[src/rtl/sn74169_ctrl.sv]
// Sequencer for an sn74169 4-bit up/down counter: loads a preset, steps it at a
// prescaled rate to a terminal value, pulses DONE, and optionally reloads.
module sn74169_ctrl #(
  parameter int DIV = 1
) (
  input  logic       CLK,
  input  logic       RST,
  input  logic       START,
  input  logic       STOP,
  input  logic       MODE,
  input  logic       DIR,
  input  logic [3:0] PRESET,
  input  logic [3:0] TERMV,
  input  logic [3:0] Q_FB,
  output logic [3:0] A,
  output logic       LOADB,
  output logic       ENPB,
  output logic       ENTB,
  output logic       U_DB,
  output logic       DONE,
  output logic       BUSY
);

  localparam int PC_W = (DIV > 1) ? $clog2(DIV) : 1;
  localparam logic [PC_W-1:0] PC_LAST = PC_W'(DIV - 1);

  typedef enum logic [1:0] {S_IDLE, S_LOAD, S_RUN, S_TERM} state_t;

  state_t          state;
  logic [3:0]      pre_l;
  logic [3:0]      term_l;
  logic            dir_l;
  logic [PC_W-1:0] pc;
  logic            step_en;
  logic [PC_W-1:0] pc_inc;
  logic            strobe_n;

  // Counter value one step short of the terminal value, modulo 16.
  function automatic logic [3:0] penult(input logic [3:0] term, input logic up);
    return up ? term - 4'd1 : term + 4'd1;
  endfunction

  // ENPB/ENTB are registered, so the strobe is computed for the following cycle.
  always_comb begin
    step_en  = (state == S_RUN) && (pc == PC_LAST);
    pc_inc   = step_en ? '0 : pc + PC_W'(1);
    strobe_n = (pc_inc != PC_LAST);
  end

  always_ff @(posedge CLK) begin
    if (RST) begin
      state  <= S_IDLE;
      A      <= 4'd0;
      LOADB  <= 1'b1;
      ENPB   <= 1'b1;
      ENTB   <= 1'b1;
      U_DB   <= 1'b0;
      DONE   <= 1'b0;
      BUSY   <= 1'b0;
      pc     <= '0;
      pre_l  <= 4'd0;
      term_l <= 4'd0;
      dir_l  <= 1'b0;
    end else if (STOP) begin
      state <= S_IDLE;
      A     <= 4'd0;
      LOADB <= 1'b1;
      ENPB  <= 1'b1;
      ENTB  <= 1'b1;
      U_DB  <= 1'b0;
      DONE  <= 1'b0;
      BUSY  <= 1'b0;
      pc    <= '0;
    end else begin
      LOADB <= 1'b1;
      ENPB  <= 1'b1;
      ENTB  <= 1'b1;
      DONE  <= 1'b0;
      case (state)
        S_IDLE: begin
          if (START) begin
            pre_l  <= PRESET;
            term_l <= TERMV;
            dir_l  <= DIR;
            state  <= S_LOAD;
            LOADB  <= 1'b0;
            A      <= PRESET;
            U_DB   <= DIR;
            BUSY   <= 1'b1;
          end
        end
        S_LOAD: begin
          pc <= '0;
          if (pre_l == term_l) begin
            state <= S_TERM;
            DONE  <= 1'b1;
          end else begin
            state <= S_RUN;
            ENPB  <= (PC_LAST != '0);
            ENTB  <= (PC_LAST != '0);
          end
        end
        S_RUN: begin
          // The counter reaches TERMV at the same edge that moves us to TERM.
          if (step_en && (Q_FB == penult(term_l, dir_l))) begin
            state <= S_TERM;
            DONE  <= 1'b1;
          end else begin
            pc   <= pc_inc;
            ENPB <= strobe_n;
            ENTB <= strobe_n;
          end
        end
        S_TERM: begin
          if (MODE) begin
            state <= S_LOAD;
            LOADB <= 1'b0;
            A     <= pre_l;
          end else begin
            state <= S_IDLE;
            A     <= 4'd0;
            U_DB  <= 1'b0;
            BUSY  <= 1'b0;
          end
        end
        default: state <= S_IDLE;
      endcase
    end
  end

endmodule

[config.mk]
export PLATFORM = ihp-sg13g2
export DESIGN_NAME = sn74169_ctrl
export DESIGN_NICKNAME = d
export VERILOG_FILES = /design/src/rtl/sn74169_ctrl.sv
export SDC_FILE = /design/constraint.sdc
export NUM_CORES = 1
export LEC_CHECK = 0
export ABC_AREA = 1
export BUFFER_PORTS_ARGS = -buffer_cell sg13g2_buf_1
export CAP_MARGIN = 15
export CORE_MARGIN = 22
export CORE_UTILIZATION = 50
export CTS_BUF_LIST = sg13g2_buf_8
export DETAILED_ROUTE_END_ITERATION = 12
export PLACE_DENSITY = 0.81
export REMOVE_ABC_BUFFERS = 1
export SYNTH_ARGS = -nofsm -noshare
export SYNTH_HDL_FRONTEND = slang
export SYNTH_SLANG_ARGS = --single-unit
[constraint.sdc]
create_clock -name CLK -period 1.62 [get_ports CLK]
set_input_delay 0.486 -clock CLK [delete_from_list [all_inputs] [get_ports CLK]]
set_output_delay 0.486 -clock CLK [all_outputs]
set_load 0.01 [all_outputs]
==> impl_results.md, run 1 <==
- Most frequent cell after synthesis: dfrbpq_1
- I/O Buffers: 27
- Drt total wl: 3650 um
- DR vias: 930
- CTS tree: built
- CTS Hold Bufs: 0
- Avg Vias per Cell: 5.17
- Worst Hold Class: flop to flop
- Main synth FF type: dfrbpq_1
- Mapped Area: 1930 um^2
- Routability cong.: 0.505
- Post-CTS Setup Bufs: 0
- Synth top area share: 50.7%
- Min Tclk post-route: approximately 1.2 ns
- Sw frac: 17.0%
- Initial Util: between 50% and 60%
- Largest net degree at the start of global routing: 9
- Switch Pwr: slightly below 0.2 mW
- CTS Buf Count: 5
- Slowest cell on crit path: buf_1
- Antenna cells: 0
- CP Capture Type: flop
- CP Max Fanout: 8
- Top cells by area, synth: dfrbpq_1 51%, a21oi_1 7.0%, o21ai_1 7.0%, nand2_1 5.3%, inv_1 4.8%
- Synthesis Warnings: 1
- H-tree depth: 2
- Cell Chain, Critical Path: buf_1, nand2_1, nor2_2, buf_1, o21ai_1, a21oi_1
- Slew Limit Fails: 0
- Vias in the first global route: 877
- DR pass1 iterations: 4
- Die area: 11300 um^2
- Worst Max-Slew Pin Slew: 0.171 ns
- Outcome: finished clean
- Finish-stage setup viols: 0
- CTS sink count: 20
- Cells after Synth: roughly 130
- Comb pwr share: 9.4%
- CP peak stage delay: 0.21 ns
- CTS max path bufs: 2
- Die X: 106 um
- Data required, critical path: 1.63 ns
- Residual DRC: 0
- WL/cell: 20.3 um
- Worst-path clk slew: 0.02 ns
- Avg Cell Area, Syn: ~15 um^2
- Synth cell types: 20
- Setup_tns: 0 ns
- Tot GR Track Use: 4.80%
- Final hold vios: 0
- Die Y: 106 um
- Clock latency on the worst-skew pair: around 0.14 ns
- Cell taking the most area after synthesis: dfrbpq_1
- Post-DRT Antenna Nets: 0
- IO Count: 28
- Antenna violations before repair: 0
- Cell mode on critical path: buf_1
- Peak supply drop: 3.46 mV
- Crit path kind: input pin to flop
- Worst path arrival time: 1.23 ns
- RSZ-0062 raised after global routing: no
- Final core occ: 63.7%
- Detailed Route Iter0 Violations: 44
- Fin crit share: 75.0%
- CP startpoint kind: input pin
- Syn-to-layout area delta: 23.4%
- Max-Cap Viols: 0
- Clock skew: 0.000299 ns
- Reg power frac: 61.2%
- Layout Cells excl Fill: 180
- Dpl hpwl: 3070 um
- Number of max-fanout violations in the final report: 0
- Leak: roughly 94 nW
- Relative slew slack: approximately 93%
- Clock power frac: 29.4%
- Internal: 0.968 mW
- Core Area: 3740 um^2
- First-pass GRT wire length: 5590 um
- Seq/Total Area, Yosys: 50.7%
- Filler cell count: 208
- Commonest cells post-synth: 20 x dfrbpq_1, 17 x inv_1, 15 x a21oi_1, 15 x o21ai_1, 14 x nand2_1
- Total congestion overflow: 0
- Post-CTS sizing: 0
- Layout cell share with drive strength beyond 1: 5.56%
- Row count: 16
- Post-Place Cells: 175
- Final net count: 200
- CTS root buffer: buf_8
- Tap cells: 0
- Count of state elements after synthesis: 20
- Pwr Density: 489 nW/um^2
- Fmax: approximately 820 MHz
-- cells by family (layout without fill, tap and decap cells) --
family / after synthesis / after routing / synth area share, %
and+or+nand+nor: 46 / 46 / 20.7
xor gates and xnor gates: 8 / 8 / 6.01
other: 1 / 20 / 0.376
buffers and inverters: 19 / 52 / 5.92
DFF: 20 / 20 / 50.7
AOI/OAI and AO/OA: 34 / 34 / 16.3
-- state kept, by name (all words and copies together) (netlist names) --
| signal | count |
|---|---|
| LOADB | 1 |
| dir_l | 1 |
| term_l | 4 |
| DONE | 1 |
| pre_l | 4 |
| state | 2 |
| A | 4 |
| ENTB | 1 |
| BUSY | 1 |
| U_DB | 1 |
-- metal layers --
metal,vias up,wire length (um),global-route usage (%)
Metal3,20,1250,5.63
Metal1,530,-,-
Metal5,-,0,0
Metal2,380,2330,14.9
Metal4,0,76,0
-- power groups by stage --
stage / sequential [mW] / combinational, mW / clock [mW]
6_report: 0.714 / 0.110 / 0.343
5_1_grt: 0.717 / 0.124 / 0.373
4_1_cts: 0.714 / 0.109 / 0.352
3_5_place_dp: 0.719 / 0.108 / 0
3_3_place_gp: 0.719 / 0.103 / 0
2_1_floorplan: 0.717 / 0.0710 / 0
-- area by class of cell --
class                           count  area (um^2)  area share [%]
Clock buffer                        5          118            4.95
Sequential cell                    20          980            41.1
Multi-Input combinational cell     88          831            34.9
Timing Repair Buffer               30          218            9.13
Inverter                           17         92.5            3.88
Tie cell                           20          145            6.09
-- cells in the final DEF, fill, tap and decap left out, drive strengths merged --
cell and n:
buf 35, dfrbpq 20, tiehi 20, inv 17, nand2 16, o21ai 15
a21oi 15, nor2 10, nor2b 5, nand3 5, a22oi 4, xnor2 4
xor2 4, nand4 4, nand2b 3, nor3 2, nand3b 1
-- per-stage QoR --
stage	instance area (um^2)	setup slack [ns]	power (mW)	hold slack (ns)
finish	2380	0.404	1.17	0.299
global route	2380	0.309	1.21	0.320
CTS	2380	0.410	1.18	0.306
detailed placement	2270	0.280	0.828	0.299
global placement	2270	0.410	0.821	0.284
floorplan	2050	0.484	0.788	0.296
-- final timing paths --
check            from       end  slack, ns  cells past startpoint
max reg2reg  state[0]  pre_l[1]       0.47                      6
max             START  pre_l[1]       0.40                      6
min              BUSY      BUSY       0.30                      2
min reg2reg      BUSY      BUSY       0.30                      2
-- worst max-delay path, delay by kind of cell --
kind	cells	cell delay [ns]
buffers and inverters	2	0.27
AND/OR/NAND/NOR	2	0.27
AO/OA/AOI/OAI	2	0.19
(Power assumes the default switching activity.)
==> inputs of run 2 (changes only) <==
- ABC_AREA: 1 -> 0
- clock period: 1.62 -> 1.14 ns (I/O delays scaled with it)
==> impl_results.md, run 2 <==
- Outcome: finished with violations
- Violated checks: negative setup slack
- Relative slew slack: 91.0% (-2.2 points)
- Design Power: 1.66 mW (+42%)
- Vias in the first global route: 993 (+13%)
- Cell Chain, Critical Path: buf_1, nor2b_1, nor2b_2, buf_8, mux2_1, nor2_1, nor4_1
- Syn-to-layout area delta: 30.3%
- Synth top area share: 49.7% (-1.0 points)
- Dpl hpwl: 3170 um (+3.2%)
- Main synth FF type: dfrbpq_1
- Finish-stage setup viols: 1 (+1)
- Seq/Total Area, Yosys: 49.7% (-1.0 points)
- Clock latency on the worst-skew pair: 0.14 ns (about the same)
- Crit path kind: input pin to flop
- CTS max path bufs: 2 (unchanged)
- CTS root buffer: buf_8
- Drt total wl: 4010 um (+9.7%)
- Placement Setup Slack: -0.129 ns (-0.410 ns)
- Die X: 107 um (+0.60%)
- Top cells by area, synth: dfrbpq_1 50%, nand2_1 8.8%, a21oi_1 7.4%, mux2_1 7.4%, xnor2_1 3.7%
- Total congestion overflow: 0 (unchanged)
- Worst Hold Class: flop to flop
- Slowest cell on crit path: nor2b_2
- DR pass1 iterations: 4 (unchanged)
- CTS tree: built
- Antenna cells: 0 (unchanged)
- Worst Max-Slew Pin Slew: 0.226 ns (+0.0546 ns)
- Core Area: 3770 um^2 (+0.78%)
- CP startpoint kind: input pin
- Commonest cells post-synth: 24 x nand2_1, 20 x dfrbpq_1, 16 x a21oi_1
- IO Count: 28 (unchanged)
- CP bufs+invs: 2 (unchanged)
- Commonest non-fill, non-tap cells in the layout: 38 x buf_1, 24 x nand2_1, 20 x tiehi, 18 x dfrbpq_1, 16 x a21oi_1
- Largest regs: A: 4 flops, pre_l: 4 flops, term_l: 4 flops
- Peak supply drop: 3.57 mV (+3.2%)
- Synthesis Warnings: 1 (unchanged)
- Layout cell share with drive strength beyond 1: 8.70% (+3.1 points)
- Min Tclk post-route: 1.15 ns
- I/O Buffers: 27 (unchanged)
- Antenna violations before repair: 0 (unchanged)
- H-tree depth: 2 (unchanged)
- Tap cells: 0 (unchanged)
- Pwr Density: 646 nW/um^2 (+32%)
- Cell taking the most area after synthesis: dfrbpq_1
- CTS sink count: 20 (unchanged)
- Final WS setup: -0.0108 ns (-0.415 ns)
- Routability cong.: 0.530 (+5.1%)
- CTS Buf Count: 5 (unchanged)
- Avg Vias per Cell: 5.27 (+1.9%)
- Count of state elements after synthesis: 20 (unchanged)
- Final hold vios: 0 (unchanged)
- Avg Cell Area, Syn: 16.3 um^2 (+8.0%)
- DR vias: 969 (+4.2%)
- Cells after Synth: 121 (-5.5%)
- Data required, critical path: 1.11 ns (-0.52 ns)
- Leak: 88.6 nW (-5.9%)
- Most frequent cell after synthesis: nand2_1
- Die area: 11400 um^2 (+1.2%)
- CP Max Fanout: 4 (-4)
- Max-Cap Viols: 0 (unchanged)
- First-pass GRT wire length: 6290 um (+12%)
- Residual DRC: 0 (unchanged)
- Tot GR Track Use: 5.25% (+0.45 points)
- Mapped Area: 1970 um^2 (+2.1%)
- Die Y: 107 um (+0.60%)
- Largest net degree at the start of global routing: 9 (unchanged)
- Post-DRT Antenna Nets: 0 (unchanged)
- Commonest non-fill, non-tap cell in the layout: buf_1
- Clock skew: 0.00150 ns (+0.00120 ns)
- Fin crit share: 101%
- Synth cell types: 22 (+10%)
- Detailed Route Iter0 Violations: 70 (+59%)
- Fmax: 869 MHz
- WL/cell: 21.8 um (+7.3%)
- Row count: 16 (unchanged)
- Number of max-fanout violations in the final report: 0 (unchanged)
- Final net count: 204 (+2.0%)
- Slew Limit Fails: 0 (unchanged)
- Worst-path clk slew: 0.03 ns (about the same)
- Crit-path leading delay family: simple AND/OR/NAND/NOR gates
- CP peak stage delay: 0.19 ns (-0.02 ns)
- CP Capture Type: flop
- Worst path arrival time: 1.13 ns (-0.10 ns)
- Initial Util: 52.3% (+0.66 points)
run 2: changes by cell type after synthesis, sizes merged, moves of 5 or more:
cell   delta
o21ai    -11
nand2     +8
nor4      +5
mux2      +8
inv      -14
run 2: kinds of logic after synthesis:
logic type | after synthesis | synth area share, %
simple gates | 54 | 22.7
compound gates | 21 | 9.75
flops | 20 | 49.7
xor+xnor | 10 | 7.36
mux | 8 | 7.36
buf+inv | 7 | 2.76
other cells | 1 | 0.368
run 2: power breakdown:
part	switching (mW)	total (mW)	internal, mW
registers	0.0175	0.996	0.978
clock network	0.176	0.499	0.323
logic	0.0803	0.164	0.0842
run 2: final cells by class:
type                    count  area [um^2]
repair buffers             43          356
tie cells                  20          145
inverters                   3         16.3
clock buffers               5          118
flip-flops and latches     20          983
fillers                   190         1200
multi-input cells          93          951
run 2: through the flow:
step / instances / area (um^2) / hold slack, ns / utilization [%] / setup TNS (ns)
after floorplan: 136 / 2070 / 0.288 / - / -1.27
after detailed placement: 176 / 2390 / 0.288 / 63.3 / -1.62
final: 184 / 2570 / 0.290 / 68.1 / -0.0108
after CTS: 181 / 2510 / 0.295 / 66.5 / 0
after global placement: 176 / 2390 / 0.275 / 63.3 / -0.819
after global routing: 184 / 2570 / 0.317 / 68.1 / -0.105
run 2: worst min-delay path, stage by stage (launching register included):
cell and delay (ns):
dfrbpq_1 0.17, nand2_1 0.04, o21ai_1 0.04
run 2: final timing paths:
| kind | to | startpoint | slack (ns) | depth (start not counted) |
|---|---|---|---|---|
| min | BUSY | BUSY | 0.29 | 2 |
| min reg2reg | BUSY | BUSY | 0.29 | 2 |
| max reg2reg | state[0] | term_l[2] | 0.06 | 7 |
| max | A[1] | START | -0.01 | 7 |
run 2: timing repair:
item	CTS	global route
setup endpoints to repair	12	13
setup buffers	0	3
resized for setup	1	6
hold endpoints to repair	0	0
hold buffers	0	0
pin swaps	0	3
run 2: layer usage:
layer   vias to the layer above  wire length [um]  global-route usage [%]
Metal3                       36              1520                    7.38
Metal5                        -                 0                       0
Metal1                      530                 -                       -
Metal4                        0               194                       0
Metal2                      403              2290                    14.6
==> inputs of run 3 (changes only) <==
- SETUP_SLACK_MARGIN: not set -> 0.02
- SLEW_MARGIN: not set -> 25
==> impl_results.md, run 3 (same netlist as run 2, synthesis figures left out) <==
- Filler cell count: 190 (unchanged)
- Relative slew slack: 91.0% (unchanged)
- Number of max-fanout violations in the final report: 0 (unchanged)
- Fmax: 899 MHz (+3.4%)
- Reg area: 983 um^2 (unchanged)
- Die Y: 107 um (unchanged)
- WHS Path Cells: 2 (unchanged)
- Antenna cells: 0 (unchanged)
- Sw frac: 16.5% (+0.023 points)
- Crit path kind: input pin to flop
- CP peak stage delay: 0.17 ns (-0.02 ns)
- RSZ-0062 raised after global routing: yes
- Final hold vios: 0 (unchanged)
- Die area: 11400 um^2 (unchanged)
- Worst path arrival time: 1.09 ns (-0.04 ns)
- Avg Vias per Cell: 5.27 (unchanged)
- Leak: 88.3 nW (-0.35%)
- Drt total wl: 4020 um (+0.32%)
- Reg-to-reg slack, setup: 0.06 ns (about the same)
- Data required, critical path: 1.11 ns (about the same)
- Layout cell share with drive strength beyond 1: 9.24% (+0.54 points)
- Reg power frac: 60.0% (about the same)
- CP bufs+invs: 2 (unchanged)
- Finish-stage setup viols: 0 (-1)
- CP Depth: 7 (unchanged)
- Final core occ: 68.2% (+0.096 points)
- Residual DRC: 0 (unchanged)
- Clock latency on the worst-skew pair: 0.14 ns (about the same)
- H-tree depth: 2 (unchanged)
- Pwr Density: 645 nW/um^2 (about the same)
- DR pass1 iterations: 4 (unchanged)
- CTS max path bufs: 2 (unchanged)
- Clock power frac: 30.1% (about the same)
- Crit-path leading delay family: simple AND/OR/NAND/NOR gates
- Internal: 1.39 mW (about the same)
- Slowest cell on crit path: nor2b_2
- Outcome: finished clean
- Commonest non-fill, non-tap cells in the layout: 38 x buf_1, 24 x nand2_1, 20 x tiehi, 18 x dfrbpq_1, 16 x a21oi_1
- DR vias: 969 (unchanged)
- Worst Max-Slew Pin Slew: 0.226 ns (unchanged)
- Post-DRT Antenna Nets: 0 (unchanged)
- Peak supply drop: 3.57 mV (about the same)
- WL/cell: 21.8 um (+0.32%)
- CTS sink count: 20 (unchanged)
- Fin crit share: 97.6% (-3.3 points)
- Hold Startpoint: BUSY
- Total congestion overflow: 0 (unchanged)
- Max-Cap Viols: 0 (unchanged)
- Tap cells: 0 (unchanged)
- CTS Buf Count: 5 (unchanged)
- Syn-to-layout area delta: 30.5%
- Final net count: 204 (unchanged)
- Cell Chain, Critical Path: buf_1, nor2b_2, nor2b_2, buf_8, mux2_1, nor2_1, nor4_1
- Tot GR Track Use: 5.25% (unchanged)
- CTS root buffer: buf_8
- R2r endpoint: state[0]
- Commonest non-fill, non-tap cell in the layout: buf_1
- Slew Limit Fails: 0 (unchanged)
- Worst Hold Class: flop to flop
- Initial Util: 52.3% (unchanged)
- Routability cong.: 0.530 (unchanged)
- CP Max Fanout: 4 (unchanged)
- Antenna violations before repair: 0 (unchanged)
- Core Area: 3770 um^2 (unchanged)
- Row count: 16 (unchanged)
- Worst r2r path cells: 7 (unchanged)
- Detailed Route Iter0 Violations: 70 (unchanged)
- Comb pwr share: 9.9% (about the same)
- Dpl hpwl: 3170 um (unchanged)
- Largest regs: A: 4 flops, pre_l: 4 flops, term_l: 4 flops
- Cell mode on critical path: nor2b_2
- Worst Hold End: BUSY
- CP Capture Type: flop
- Vias in the first global route: 993 (unchanged)
- Die X: 107 um (unchanged)
- Hold WS: 0.289 ns (-0.000467 ns)
- Switch Pwr: 0.274 mW (+0.21%)
- I/O Buffers: 27 (unchanged)
- Worst-path clk slew: 0.03 ns (about the same)
- RR Startpoint: term_l[2]
- First-pass GRT wire length: 6290 um (unchanged)
- IO Count: 28 (unchanged)
- Area of the multi-input gates: 954 um^2 (+0.38%)
- CTS tree: built
- Largest net degree at the start of global routing: 9 (unchanged)
- Clock skew: 0.00143 ns (-0.0000658 ns)
- Min Tclk post-route: 1.11 ns (-0.0381 ns)
- CP startpoint kind: input pin
run 3: cell types whose count changed in the layout (fill, tap and decap cells not counted):
cell     before  now
nor2b_2       2    3
nor2b_1       5    4
run 3: worst reg2reg max path, delay by kind of cell, from the launching register on:
kind,cells,stage delay [ns]
DFF,1,0.24
AOI/OAI and AO/OA,2,0.16
xor gates and xnor gates,1,0.17
and+or+nand+nor,1,0.12
buffers and inverters,3,0.26
run 3: worst max path at each step:
stage                     startpoint        to  slack [ns]
after CTS                  term_l[2]  state[0]        0.02
after global routing           START      A[1]       -0.05
after global placement         START      A[3]       -0.06
after detailed placement       START      A[2]       -0.13
after floorplan                START     dir_l       -0.12
final                          START      A[1]        0.03
run 3: timing repair:
| item | CTS | global route |
|---|---|---|
| setup endpoints to repair | 13 | 15 |
| setup buffers | 0 | 3 |
| pin swaps | 0 | 3 |
| hold buffers | 0 | 0 |
| gates resized for setup | 1 | 7 |
run 3: cell type report:
| cell class | instances | area share, % |
|---|---|---|
| inverters | 3 | 0.635 |
| multi-input cells | 93 | 37.1 |
| tie cells | 20 | 5.64 |
| flip-flops and latches | 20 | 38.2 |
| clock buffers | 5 | 4.58 |
| repair buffers | 43 | 13.8 |
run 3: layer usage:
layer,part of all wire [%],wire [um],up-vias,global-route usage (%)
Metal1,-,-,530,-
Metal5,0,0,-,0
Metal2,57,2300,403,14.6
Metal4,4.8,194,0,0
Metal3,38,1520,36,7.38
run 3: power by group through the flow:
stage / Sequential, mW / Clock, mW / Combinational (mW)
final: 0.996 / 0.499 / 0.165
after global routing: 0.998 / 0.540 / 0.182
after CTS: 0.995 / 0.511 / 0.153
after detailed placement: 1.00 / 0 / 0.151
after global placement: 1.00 / 0 / 0.146
after floorplan: 1.00 / 0 / 0.0871
run 3: per-stage QoR:
step	std cells	power, mW	area, um^2	setup slack (ns)	TNS, ns
global placement	176	1.15	2390	-0.0616	-0.819
finish	184	1.66	2570	0.0273	0
global route	184	1.72	2570	-0.0476	-0.0647
floorplan	136	1.09	2070	-0.120	-1.27
CTS	181	1.66	2510	0.0202	0
detailed placement	176	1.15	2390	-0.129	-1.62
